<file path="src/rtl/tdm_pkg.sv">
// Shared definitions for the TDM link: state encoding, default frame geometry
// and the slot-index width helper used by both mux and demux sides.
package tdm_pkg;

    typedef enum logic {
        HUNT   = 1'b0,
        LOCKED = 1'b1
    } tdm_state_t;

    localparam int TDM_N_CH = 4;
    localparam int TDM_W    = 8;

    // Never returns 0, so a slot bus is always at least one bit wide
    function automatic int slotWidth(input int nCh);
        return (nCh <= 2) ? 1 : $clog2(nCh);
    endfunction

endpackage

</file>
<file path="src/rtl/tdm_demux_rx_if.sv">
// Bundle of the TDM receive link: serial sample input side and parallel frame output side.
interface tdm_demux_rx_if #(
    parameter int N_CH = tdm_pkg::TDM_N_CH,
    parameter int W    = tdm_pkg::TDM_W
);
    localparam int SW = tdm_pkg::slotWidth(N_CH);

    logic [W-1:0]      din;
    logic              din_valid;
    logic              frame_sync;
    logic [N_CH*W-1:0] ch_out;
    logic              frame_valid;
    logic              locked;
    logic [SW-1:0]     slot;
    logic              sync_err;

    modport master (
        output din, din_valid, frame_sync,
        input  ch_out, frame_valid, locked, slot, sync_err
    );

    modport slave (
        input  din, din_valid, frame_sync,
        output ch_out, frame_valid, locked, slot, sync_err
    );

endinterface

</file>
<file path="src/rtl/tdm_slot_counter.sv">
// Modulo-N_CH slot position counter; clear wins over load-to-1, which wins over increment.
module tdm_slot_counter
    import tdm_pkg::*;
#(
    parameter int N_CH = TDM_N_CH,
    parameter int SW   = slotWidth(N_CH)
) (
    input  logic          clk,
    input  logic          rst,
    input  logic          i_clear,
    input  logic          i_load1,
    input  logic          i_inc,
    output logic [SW-1:0] o_slot,
    output logic          o_last
);

    logic [SW-1:0] r_slot;

    assign o_slot = r_slot;
    assign o_last = (r_slot == SW'(N_CH - 1));

    // Explicit wrap on the last slot keeps non-power-of-2 channel counts correct
    always_ff @(posedge clk or posedge rst) begin
        if (rst) begin
            r_slot <= '0;
        end else if (i_clear) begin
            r_slot <= '0;
        end else if (i_load1) begin
            r_slot <= SW'(1);
        end else if (i_inc) begin
            r_slot <= o_last ? '0 : r_slot + SW'(1);
        end
    end

endmodule

</file>
<file path="src/rtl/tdm_demux_rx.sv">
// TDM receiver: tracks slot alignment from frame_sync, assembles N_CH samples per frame
// and publishes each complete frame on a registered bus with a one-cycle strobe.
module tdm_demux_rx
    import tdm_pkg::*;
#(
    parameter int N_CH = TDM_N_CH,
    parameter int W    = TDM_W
) (
    input  logic          clk,
    input  logic          rst,
    tdm_demux_rx_if.slave bus
);

    localparam int SW = slotWidth(N_CH);

    tdm_state_t        r_state;
    logic              r_locked;
    logic [W-1:0]      r_shadow [N_CH];
    logic [N_CH*W-1:0] r_chOut;
    logic              r_frameValid;
    logic              r_syncErr;

    logic [SW-1:0]     w_slot;
    logic              w_last;
    logic              w_clear;
    logic              w_load1;
    logic              w_inc;
    logic              w_emit;
    logic              w_err;
    tdm_state_t        w_nextState;
    logic [N_CH*W-1:0] w_frame;

    tdm_slot_counter #(
        .N_CH (N_CH),
        .SW   (SW)
    ) u_slotCounter (
        .clk     (clk),
        .rst     (rst),
        .i_clear (w_clear),
        .i_load1 (w_load1),
        .i_inc   (w_inc),
        .o_slot  (w_slot),
        .o_last  (w_last)
    );

    // Any sync beat restarts a frame at slot 0; a missing sync at slot 0 drops lock
    always_comb begin
        w_clear     = 1'b0;
        w_load1     = 1'b0;
        w_inc       = 1'b0;
        w_emit      = 1'b0;
        w_err       = 1'b0;
        w_nextState = r_state;
        if (bus.din_valid) begin
            if (r_state == HUNT) begin
                if (bus.frame_sync) begin
                    w_load1     = 1'b1;
                    w_nextState = LOCKED;
                end
            end else if (w_slot == '0) begin
                if (bus.frame_sync) begin
                    w_load1 = 1'b1;
                end else begin
                    w_clear     = 1'b1;
                    w_err       = 1'b1;
                    w_nextState = HUNT;
                end
            end else if (bus.frame_sync) begin
                w_load1 = 1'b1;
                w_err   = 1'b1;
            end else begin
                w_inc  = 1'b1;
                w_emit = w_last;
            end
        end
    end

    always_comb begin
        w_frame = '0;
        for (int k = 0; k < N_CH - 1; k++) begin
            w_frame[k*W +: W] = r_shadow[k];
        end
        w_frame[(N_CH-1)*W +: W] = bus.din;
    end

    // The final sample bypasses the shadow so the frame emits on its own beat
    always_ff @(posedge clk or posedge rst) begin
        if (rst) begin
            for (int k = 0; k < N_CH; k++) begin
                r_shadow[k] <= '0;
            end
        end else if (w_load1) begin
            r_shadow[0] <= bus.din;
        end else if (w_inc) begin
            r_shadow[w_slot] <= bus.din;
        end
    end

    always_ff @(posedge clk or posedge rst) begin
        if (rst) begin
            r_state      <= HUNT;
            r_locked     <= 1'b0;
            r_chOut      <= '0;
            r_frameValid <= 1'b0;
            r_syncErr    <= 1'b0;
        end else begin
            r_state      <= w_nextState;
            r_locked     <= (w_nextState == LOCKED);
            r_frameValid <= w_emit;
            r_syncErr    <= w_err;
            if (w_emit) begin
                r_chOut <= w_frame;
            end
        end
    end

    assign bus.ch_out      = r_chOut;
    assign bus.frame_valid = r_frameValid;
    assign bus.locked      = r_locked;
    assign bus.slot        = w_slot;
    assign bus.sync_err    = r_syncErr;

endmodule

</file>
<file path="src/flat_wrapper.sv">
// flat-port wrapper written by rule: the top's interface ports become plain ports
module tdm_demux_rx_flat import tdm_pkg::*;
#(
    parameter int N_CH = TDM_N_CH,
    parameter int W    = TDM_W
)
  (clk, rst, bus_din, bus_din_valid, bus_frame_sync, bus_ch_out, bus_frame_valid, bus_locked, bus_slot, bus_sync_err);
  tdm_demux_rx_if #(.N_CH(N_CH), .W(W)) bus_i ();
  input  logic clk;
  input  logic rst;
  input wire logic [$bits(bus_i.din)-1:0] bus_din;
  input wire logic [$bits(bus_i.din_valid)-1:0] bus_din_valid;
  input wire logic [$bits(bus_i.frame_sync)-1:0] bus_frame_sync;
  output wire logic [$bits(bus_i.ch_out)-1:0] bus_ch_out;
  output wire logic [$bits(bus_i.frame_valid)-1:0] bus_frame_valid;
  output wire logic [$bits(bus_i.locked)-1:0] bus_locked;
  output wire logic [$bits(bus_i.slot)-1:0] bus_slot;
  output wire logic [$bits(bus_i.sync_err)-1:0] bus_sync_err;
  assign bus_i.din = bus_din;
  assign bus_i.din_valid = bus_din_valid;
  assign bus_i.frame_sync = bus_frame_sync;
  assign bus_ch_out = bus_i.ch_out;
  assign bus_frame_valid = bus_i.frame_valid;
  assign bus_locked = bus_i.locked;
  assign bus_slot = bus_i.slot;
  assign bus_sync_err = bus_i.sync_err;
  tdm_demux_rx #(.N_CH(N_CH), .W(W)) u_core (.clk(clk), .rst(rst), .bus(bus_i));
endmodule
</file>
<file path="config.mk">
export PLATFORM = asap7
export DESIGN_NAME = tdm_demux_rx_flat
export DESIGN_NICKNAME = d
export VERILOG_FILES = /design/src/rtl/tdm_pkg.sv /design/src/rtl/tdm_demux_rx_if.sv /design/src/rtl/tdm_slot_counter.sv /design/src/rtl/tdm_demux_rx.sv /design/src/flat_wrapper.sv
export SDC_FILE = /design/constraint.sdc
export NUM_CORES = 1
export LEC_CHECK = 0
export ABC_AREA = 0
export BUFFER_PORTS_ARGS = -buffer_cell BUFx4_ASAP7_75t_R
export CAP_MARGIN = 10
export CORE_MARGIN = 1
export CORE_UTILIZATION = 30
export CORNER = TC
export DETAILED_ROUTE_END_ITERATION = 16
export HOLD_SLACK_MARGIN = 15.0
export PLACE_DENSITY = 0.61
export SYNTH_ARGS = -nofsm -noshare
export SYNTH_HDL_FRONTEND = slang
export SYNTH_SLANG_ARGS = --single-unit
</file>
<file path="constraint.sdc">
# times in ps, capacitances in fF
create_clock -name clk -period 710 [get_ports clk]
set_input_delay 106.5 -clock clk [delete_from_list [all_inputs] [get_ports clk]]
set_output_delay 106.5 -clock clk [all_outputs]
set_load 10 [all_outputs]
</file>
==> impl_metrics.env, run 1 <==
export IMPL_fmax_mhz=3110
export IMPL_finalCritPeriodShare=0.453
export IMPL_cts_buffers=9
export IMPL_rsz0062_at_grt="false"
export IMPL_std_cell_rows=41
export IMPL_grtUsageTotal=0.0487
export IMPL_setup_viol=0
export IMPL_finClkSkew_ps=4.09
export IMPL_layout_nets=362
export IMPL_hold_buffers=0
export IMPL_powerDensity_nw_per_um2=10800
export IMPL_synth_seq_area_share=0.593
export IMPL_p_leak_nw=32.2
export IMPL_slew_viol_final=0
export IMPL_maxCapViolCount=0
export IMPL_worst_pin_slew_ps=271
export IMPL_use_m4=0.0245
export IMPL_cts_htree_levels=3
export IMPL_drt_iter0_markers=63
export IMPL_routedWlPerCell_um=1.54
export IMPL_status="finished, final reports clean"
export IMPL_cts_setup_buffers=0
export IMPL_clk_pin_slew_ps=21
export IMPL_crit_path_end_kind="output port"
export IMPL_m2_usage=0.106
export IMPL_fin_area_um2=49.1
export IMPL_wl_um=671
export IMPL_peakVddDrop_mv=2.00
export IMPL_arrival_ps=215
export IMPL_critPathSlowestCell="DFFASRHQNx1"
export IMPL_mostFrequentLayoutCells="61 x DFFASRHQNx1, 61 x TIEHIx1, 58 x OA21x2"
export IMPL_cts_sinks=61
export IMPL_die_height_um=13.4
export IMPL_tritoncts="built"
export IMPL_utilization=0.391
export IMPL_path_buf_inv=2
export IMPL_grt_pass1_vias=2148
export IMPL_port_buffer_count=48
export IMPL_placed_area_um2=47.2
export IMPL_viasPerCell=5.30
export IMPL_drc=0
export IMPL_syn_area_per_cell_um2=0.160
export IMPL_num_vias=2318
export IMPL_cts_max_path_buffers=2
export IMPL_area_growth_pct=25.9
export IMPL_finalSetupTns_ps=0
export IMPL_post_route_min_period_ps=321
export IMPL_drive_gt1_frac=0.383
export IMPL_syn_inst=243
export IMPL_initial_core_util=0.311
export IMPL_yosys_warnings=1
export IMPL_boundaryPins=49
export IMPL_hp_class="register to register"
export IMPL_grt_max_degree=62
export IMPL_hpwl_um=476
export IMPL_die_area_um2=180
export IMPL_path_max_fanout=5
export IMPL_path_class="register to output port"
export IMPL_clock_latency_ps=61
export IMPL_yosysUniqueCellTypes=17
export IMPL_num_antenna_cells=0
export IMPL_ant_nets=0
export IMPL_slowest_delay_ps=76
export IMPL_critPathLaunchType="register"
export IMPL_fp_coreArea_um2=126
export IMPL_place_congestion=0.538
export IMPL_die_w_um=13.4
export IMPL_synth_seq_cells=61
export IMPL_top_usage_layer="M2"
export IMPL_fin_total_pwr_mw=0.528
export IMPL_netlist_area_um2=39.0
export IMPL_timing_final_hold_violations=0
export IMPL_grtUsagem3=0.0914
export IMPL_slew_headroom=0.152
export IMPL_critPathTopFamily="flip-flops"
export IMPL_worstPathCellList="INVx1, BUFx4"
export IMPL_grt_pass1_wl_um=1090
export IMPL_cp_required_ps=604
export IMPL_cts_resized=0
export IMPL_firstDrtPassIters=3
export IMPL_cts_root_buf="BUFx4"
export IMPL_grt_overflow_total=0
==> metal layers <==
| metal | routed length [µm] | vias to the layer above |
|---|---|---|
| M7 | 0 | - |
| M6 | 0 | 0 |
| M5 | 27 | 0 |
| M4 | 54 | 33 |
| M3 | 323 | 106 |
| M2 | 266 | 1272 |
| M1 | - | 907 |
==> per-stage QoR <==
stage | hold slack [ps] | cells | worst slack, ps
after floorplan | 62.2 | 303 | 441
after global placement | 66.4 | 421 | 367
after detailed placement | 66.3 | 421 | 362
after CTS | 66.0 | 437 | 388
after global routing | 67.6 | 437 | 382
final | 66.6 | 437 | 389
==> report_power, final <==
group          switching (mW)  internal [mW]
sequential             0.0227          0.164
combinational           0.161         0.0978
clock                  0.0358         0.0462
total                   0.220          0.308
==> synthesized netlist by cell type <==
| master | number | share of area |
|---|---|---|
| BUFx6f | 3 | 0.011 |
| BUFx2 | 1 | 0.0019 |
| AND3x1 | 3 | 0.0067 |
| INVx5 | 1 | 0.0026 |
| DFFASRHQNx1 | 61 | 0.59 |
| OAI21x1 | 1 | 0.0030 |
| BUFx12f | 3 | 0.020 |
| OR5x1 | 3 | 0.0090 |
| OA21x2 | 58 | 0.15 |
| TIEHIx1 | 1 | 0.0011 |
| NAND2x1 | 51 | 0.11 |
| INVx1 | 37 | 0.042 |
| OA211x2 | 1 | 0.0030 |
| AO21x1 | 3 | 0.0067 |
| OR2x2 | 8 | 0.018 |
| INVx2 | 3 | 0.0045 |
| BUFx3 | 5 | 0.011 |
==> final cells by class <==
type | count | area, µm²
clock buffer | 14 | 1.75
clock inverter | 2 | 0.146
fill | 634 | 76.5
inverter | 41 | 1.91
multi-input combinational | 128 | 12.2
sequential | 61 | 23.1
tap | 82 | 2.39
tie | 61 | 2.67
timing repair buffer | 48 | 4.90
==> worst paths after layout <==
| path | startpoint | endpoint | slack, ps | cells past startpoint |
|---|---|---|---|---|
| worst max-delay path | u_core.r_state | bus_locked | 389 | 2 |
| worst min-delay path | u_core.r_state | u_core.r_state | 67 | 1 |
| worst max register to register | u_core.u_slotCounter.o_slot[0] | u_core.bus.ch_out[20] | 411 | 3 |
| worst min register to register | u_core.r_state | u_core.r_state | 67 | 1 |
| max in group asynchronous | rst | u_core.bus.ch_out[29] | 541 | 2 |
| min in group asynchronous | rst | u_core.bus.ch_out[19] | 110 | 2 |
==> cells by family after synthesis <==
| family | Yosys count | synth area share |
|---|---|---|
| and+or+nand+nor | 65 | 0.148 |
| other | 1 | 0.00112 |
| AOI/OAI and AO/OA | 63 | 0.165 |
| DFF | 61 | 0.593 |
| buffers and inverters | 53 | 0.0931 |
==> registers in the layout, indices dropped and copies added, names as in the netlist <==
signal	count
u_core.bus.ch_out	32
u_core.r_shadow	24
u_core.u_slotCounter.o_slot	2
u_core.bus.frame_valid	1
u_core.bus.sync_err	1
u_core.r_state	1
Note: power is estimated with default switching activity, not from simulation.
==> run 2, diff against run 1 <==
==> constraint.sdc (replaced) <==
# times in ps, capacitances in fF
create_clock -name clk -period 323 [get_ports clk]
set_input_delay 48.45 -clock clk [delete_from_list [all_inputs] [get_ports clk]]
set_output_delay 48.45 -clock clk [all_outputs]
set_load 10 [all_outputs]
==> impl_metrics.env, run 2 (same netlist as run 1, synthesis figures left out) <==
export IMPL_status="finished, final reports clean"
export IMPL_reg2reg_depth=4
export IMPL_finalSetupTns_ps=0
export IMPL_drt_iter0_markers=44
export IMPL_powerDensity_nw_per_um2=23200
export IMPL_p_leak_nw=32.5
export IMPL_routedWlPerCell_um=1.56
export IMPL_crit_path_end_kind="register"
export IMPL_cts_buffers=9
export IMPL_rr_endpoint="u_core.r_shadow[21]"
export IMPL_arrival_ps=318
export IMPL_crit_path_end="u_core.r_shadow[21]"
export IMPL_initial_core_util=0.311
export IMPL_die_area_um2=180
export IMPL_cts_root_buf="BUFx4"
export IMPL_port_buffer_count=48
export IMPL_grt_max_degree=58
export IMPL_area_growth_pct=26.7
export IMPL_wl_m2_um=288
export IMPL_grtUsageTotal=0.0494
export IMPL_mostFrequentLayoutCells="61 x DFFASRHQNx1, 61 x TIEHIx1, 58 x OA21x2"
export IMPL_largest_register_ffs=32
export IMPL_worst_pin_slew_ps=160
export IMPL_top_layer="M5"
export IMPL_rsz0062_at_grt="false"
export IMPL_timing_final_hold_violations=0
export IMPL_cts_sinks=61
export IMPL_cp_required_ps=366
export IMPL_ant_nets=0
export IMPL_die_w_um=13.4
export IMPL_dr_wl_m3_um=325
export IMPL_wl_um=691
export IMPL_path_max_fanout=17
export IMPL_clk_pin_slew_ps=23
export IMPL_fmax_mhz=3640
export IMPL_drive_gt1_frac=0.393
export IMPL_die_height_um=13.4
export IMPL_fp_coreArea_um2=126
export IMPL_post_route_min_period_ps=275
export IMPL_fin_total_pwr_mw=1.15
export IMPL_slew_headroom=0.499
export IMPL_wl_m4_um=50
export IMPL_tritoncts="built"
export IMPL_num_antenna_cells=0
export IMPL_r2r_setup_slack_ps=48
export IMPL_drc=0
export IMPL_rr_startpoint="u_core.u_slotCounter.o_slot[1]"
export IMPL_cts_max_path_buffers=2
export IMPL_firstDrtPassIters=3
export IMPL_critical_path_startpoint="u_core.u_slotCounter.o_slot[1]"
export IMPL_cts_resized=0
export IMPL_clock_latency_ps=61
export IMPL_whs_ps=18.7
export IMPL_path_class="register to register"
export IMPL_hp_class="primary input to register"
export IMPL_utilization=0.393
export IMPL_critPathLaunchType="register"
export IMPL_slew_viol_final=0
export IMPL_finalCritPeriodShare=0.851
export IMPL_num_vias=2451
export IMPL_min_from="bus_din[2]"
export IMPL_peakVddDrop_mv=3.93
export IMPL_hpwl_um=483
export IMPL_boundaryPins=49
export IMPL_grt_pass1_wl_um=1120
export IMPL_std_cell_rows=41
export IMPL_setup_viol=0
export IMPL_viasPerCell=5.53
export IMPL_grt_pass1_vias=2203
export IMPL_place_congestion=0.533
export IMPL_cts_htree_levels=3
export IMPL_layout_nets=368
export IMPL_maxCapViolCount=0
export IMPL_grt_overflow_total=0
export IMPL_finClkSkew_ps=3.77
## run 2: cell types whose count changed in the layout (fill, tap and decap cells not counted)
cell	change
BUFx2	+3
INVx5	+3
BUFx8	-2
INVx4	+2
BUFx10	-1
BUFx3	+1
BUFx6f	+1
INVx3	-1
## run 2: stage by stage
step	setup WS (ps)	area [µm²]	std cells
5_1_grt	40.6	49.4	443
6_report	48.0	49.4	443
3_3_place_gp	61.2	47.4	423
3_5_place_dp	56.3	47.4	423
4_1_cts	53.0	49.2	440
2_1_floorplan	59.3	41.6	303
## run 2: worst min-delay path by stage
stage / to / slack [ps] / cells past startpoint
CTS: u_core.r_shadow[31] / 17 / 2
floorplan: u_core.r_shadow[10] / 59 / 1
global placement: u_core.r_state / 66 / 1
global route: u_core.r_shadow[26] / 16 / 2
detailed placement: u_core.r_state / 67 / 1
finish: u_core.r_shadow[26] / 19 / 2
## run 2: final cells by class
class,instances,area (µm²)
fillers,641,76.2
flip-flops and latches,61,23.1
multi-input cells,128,12.2
repair buffers,54,5.42
tie cells,61,2.67
well taps,82,2.39
inverters,41,1.91
clock buffers,10,1.12
clock inverters,6,0.554
## run 2: per-layer routing
| metal | vias up | GRT usage |
|---|---|---|
| M7 | - | 0 |
| M6 | 0 | 0 |
| M5 | 0 | 0.0214 |
| M4 | 34 | 0.0178 |
| M3 | 114 | 0.0890 |
| M2 | 1384 | 0.117 |
| M1 | 919 | - |
## run 2: repair_timing
action / in CTS / in global routing
setup buffers: 0 / 0
hold buffers: 1 / 3
hold endpoints to repair: 17 / 3
## run 2: worst max-delay path: stages, from the launching register on
cell and delay [ps]:
DFFASRHQNx1 80, INVx2 20, OR5x1 97, NAND2x1 29, OA21x2 26
## run 2: power breakdown
group / internal (mW) / total (mW) / switching, mW / leakage (nW)
combinational: 0.216 / 0.573 / 0.356 / 19.3
sequential: 0.360 / 0.409 / 0.0495 / 11.2
clock: 0.0728 / 0.165 / 0.0921 / 2.05
==> run 3, diff against run 2 <==
--- a/config.mk
+++ b/config.mk
@@ -11,6 +11,7 @@
 export CORE_MARGIN = 1
 export CORE_UTILIZATION = 30
 export CORNER = TC
+export CTS_BUF_LIST = BUFx2_ASAP7_75t_R
 export DETAILED_ROUTE_END_ITERATION = 16
 export HOLD_SLACK_MARGIN = 15.0
 export PLACE_DENSITY = 0.61
==> impl_metrics.env, run 3 (same netlist as run 1, synthesis figures left out) <==
export IMPL_status="finished, final reports clean"
export IMPL_ant_nets=0
export IMPL_num_antenna_cells=0
export IMPL_clock_latency_ps=63
export IMPL_slew_viol_final=0
export IMPL_r2r_setup_slack_ps=46
export IMPL_grtUsageTotal=0.0495
export IMPL_grt_max_degree=58
export IMPL_std_cell_rows=41
export IMPL_num_vias=2477
export IMPL_dp_slack_ps=56.3
export IMPL_mostFrequentLayoutCells="61 x DFFASRHQNx1, 61 x TIEHIx1, 58 x OA21x2"
export IMPL_cts_max_path_buffers=2
export IMPL_boundaryPins=49
export IMPL_rr_startpoint="u_core.u_slotCounter.o_slot[1]"
export IMPL_fmax_mhz=3610
export IMPL_hpwl_um=483
export IMPL_drive_gt1_frac=0.403
export IMPL_worstPathCellList="INVx2, OR5x1, NAND2x1, OA21x2"
export IMPL_grt_pass1_wl_um=1120
export IMPL_die_area_um2=180
export IMPL_hp_class="primary input to asynchronous set/reset pin"
export IMPL_maxCapViolCount=0
export IMPL_grt_pass1_vias=2205
export IMPL_internal_power_mw=0.614
export IMPL_setup_viol=0
export IMPL_area_growth_pct=26.7
export IMPL_grt_overflow_total=0
export IMPL_p_sw_mw=0.498
export IMPL_tritoncts="built"
export IMPL_finalCritPeriodShare=0.858
export IMPL_finClkSkew_ps=6.18
export IMPL_cts_setup_buffers=0
export IMPL_slew_headroom=0.501
export IMPL_critPathSlowestCell="OR5x1"
export IMPL_path_max_fanout=17
export IMPL_crit_path_end_kind="register"
export IMPL_slowest_delay_ps=96
export IMPL_post_route_min_period_ps=277
export IMPL_seqPwrFrac=0.366
export IMPL_firstDrtPassIters=3
export IMPL_port_buffer_count=48
export IMPL_fp_coreArea_um2=126
export IMPL_cts_htree_levels=3
export IMPL_layout_nets=374
export IMPL_cts_root_buf="BUFx2"
export IMPL_rr_endpoint="u_core.r_shadow[21]"
export IMPL_path_class="register to register"
export IMPL_finalSetupTns_ps=0
export IMPL_initial_core_util=0.311
export IMPL_clk_pin_slew_ps=36
export IMPL_arrival_ps=321
export IMPL_peakVddDrop_mv=3.88
export IMPL_largest_register_ffs=32
export IMPL_cts_buffers=9
export IMPL_worst_pin_slew_ps=160
export IMPL_timing_final_hold_violations=0
export IMPL_wl_um=688
export IMPL_reg2reg_depth=4
export IMPL_p_leak_nw=32.2
export IMPL_die_w_um=13.4
export IMPL_powerDensity_nw_per_um2=22500
export IMPL_routedWlPerCell_um=1.53
export IMPL_fin_ws_ps=46.0
export IMPL_cts_sinks=61
export IMPL_p_sw_frac=0.448
export IMPL_cp_required_ps=367
export IMPL_place_congestion=0.533
export IMPL_clockPowerShare=0.118
export IMPL_critPathLaunchType="register"
export IMPL_pwr_share_comb=0.515
export IMPL_drt_iter0_markers=64
export IMPL_viasPerCell=5.52
export IMPL_die_height_um=13.4
export IMPL_cts_resized=0
export IMPL_drc=0
export IMPL_rsz0062_at_grt="false"
export IMPL_whs_ps=22.0
export IMPL_utilization=0.394
-- run 3: worst max-delay path by stage --
stage | start | end | slack (ps) | cells after the start
finish | u_core.u_slotCounter.o_slot[1] | u_core.r_shadow[21] | 46 | 4
global route | u_core.u_slotCounter.o_slot[0] | u_core.r_shadow[12] | 37 | 4
CTS | u_core.u_slotCounter.o_slot[0] | u_core.r_shadow[14] | 49 | 4
detailed placement | u_core.u_slotCounter.o_slot[0] | u_core.r_shadow[15] | 56 | 4
global placement | u_core.u_slotCounter.o_slot[1] | u_core.r_shadow[22] | 61 | 4
floorplan | u_core.u_slotCounter.o_slot[1] | u_core.r_shadow[16] | 59 | 6
-- run 3: through the flow --
stage | area [µm²] | std cells | total power, mW
after floorplan | 41.6 | 303 | 0.850
after detailed placement | 47.4 | 423 | 0.991
after CTS | 49.3 | 448 | 1.12
after global placement | 47.4 | 423 | 0.990
final | 49.4 | 449 | 1.11
after global routing | 49.4 | 449 | 1.15
-- run 3: cell type report --
cell class | instances | area (µm²)
fill | 642 | 76.1
sequential | 61 | 23.1
multi-input combinational | 128 | 12.2
timing repair buffer | 60 | 5.86
tie | 61 | 2.67
tap | 82 | 2.39
inverter | 41 | 1.91
clock buffer | 9 | 0.656
clock inverter | 7 | 0.612
-- run 3: worst max-delay path: cells and delay by family, from the launching register on --
family	cells	cell delay [ps]
AND/OR/NAND/NOR	2	125
AO/OA/AOI/OAI	1	26
flip-flops	1	83
buffers and inverters	1	19
-- run 3: timing repair --
item,in CTS,in global routing
hold endpoints to repair,45,1
setup endpoints to repair,0,0
hold buffers,9,1
-- run 3: routing by layer --
metal	vias to the layer above	routed length [µm]	share of wire	track usage
M1	931	-	-	-
M2	1377	292	0.42	0.118
M3	134	317	0.46	0.0888
M4	35	51	0.074	0.0178
M5	0	27	0.039	0.0207
M6	0	0	0	0
M7	-	0	0	0
-- run 3: power groups by stage --
stage	logic [mW]	clock network, mW	registers [mW]
final	0.574	0.131	0.408
after CTS	0.579	0.133	0.408
after global placement	0.573	0	0.417
after global routing	0.593	0.140	0.413
after detailed placement	0.575	0	0.416
after floorplan	0.438	0	0.412
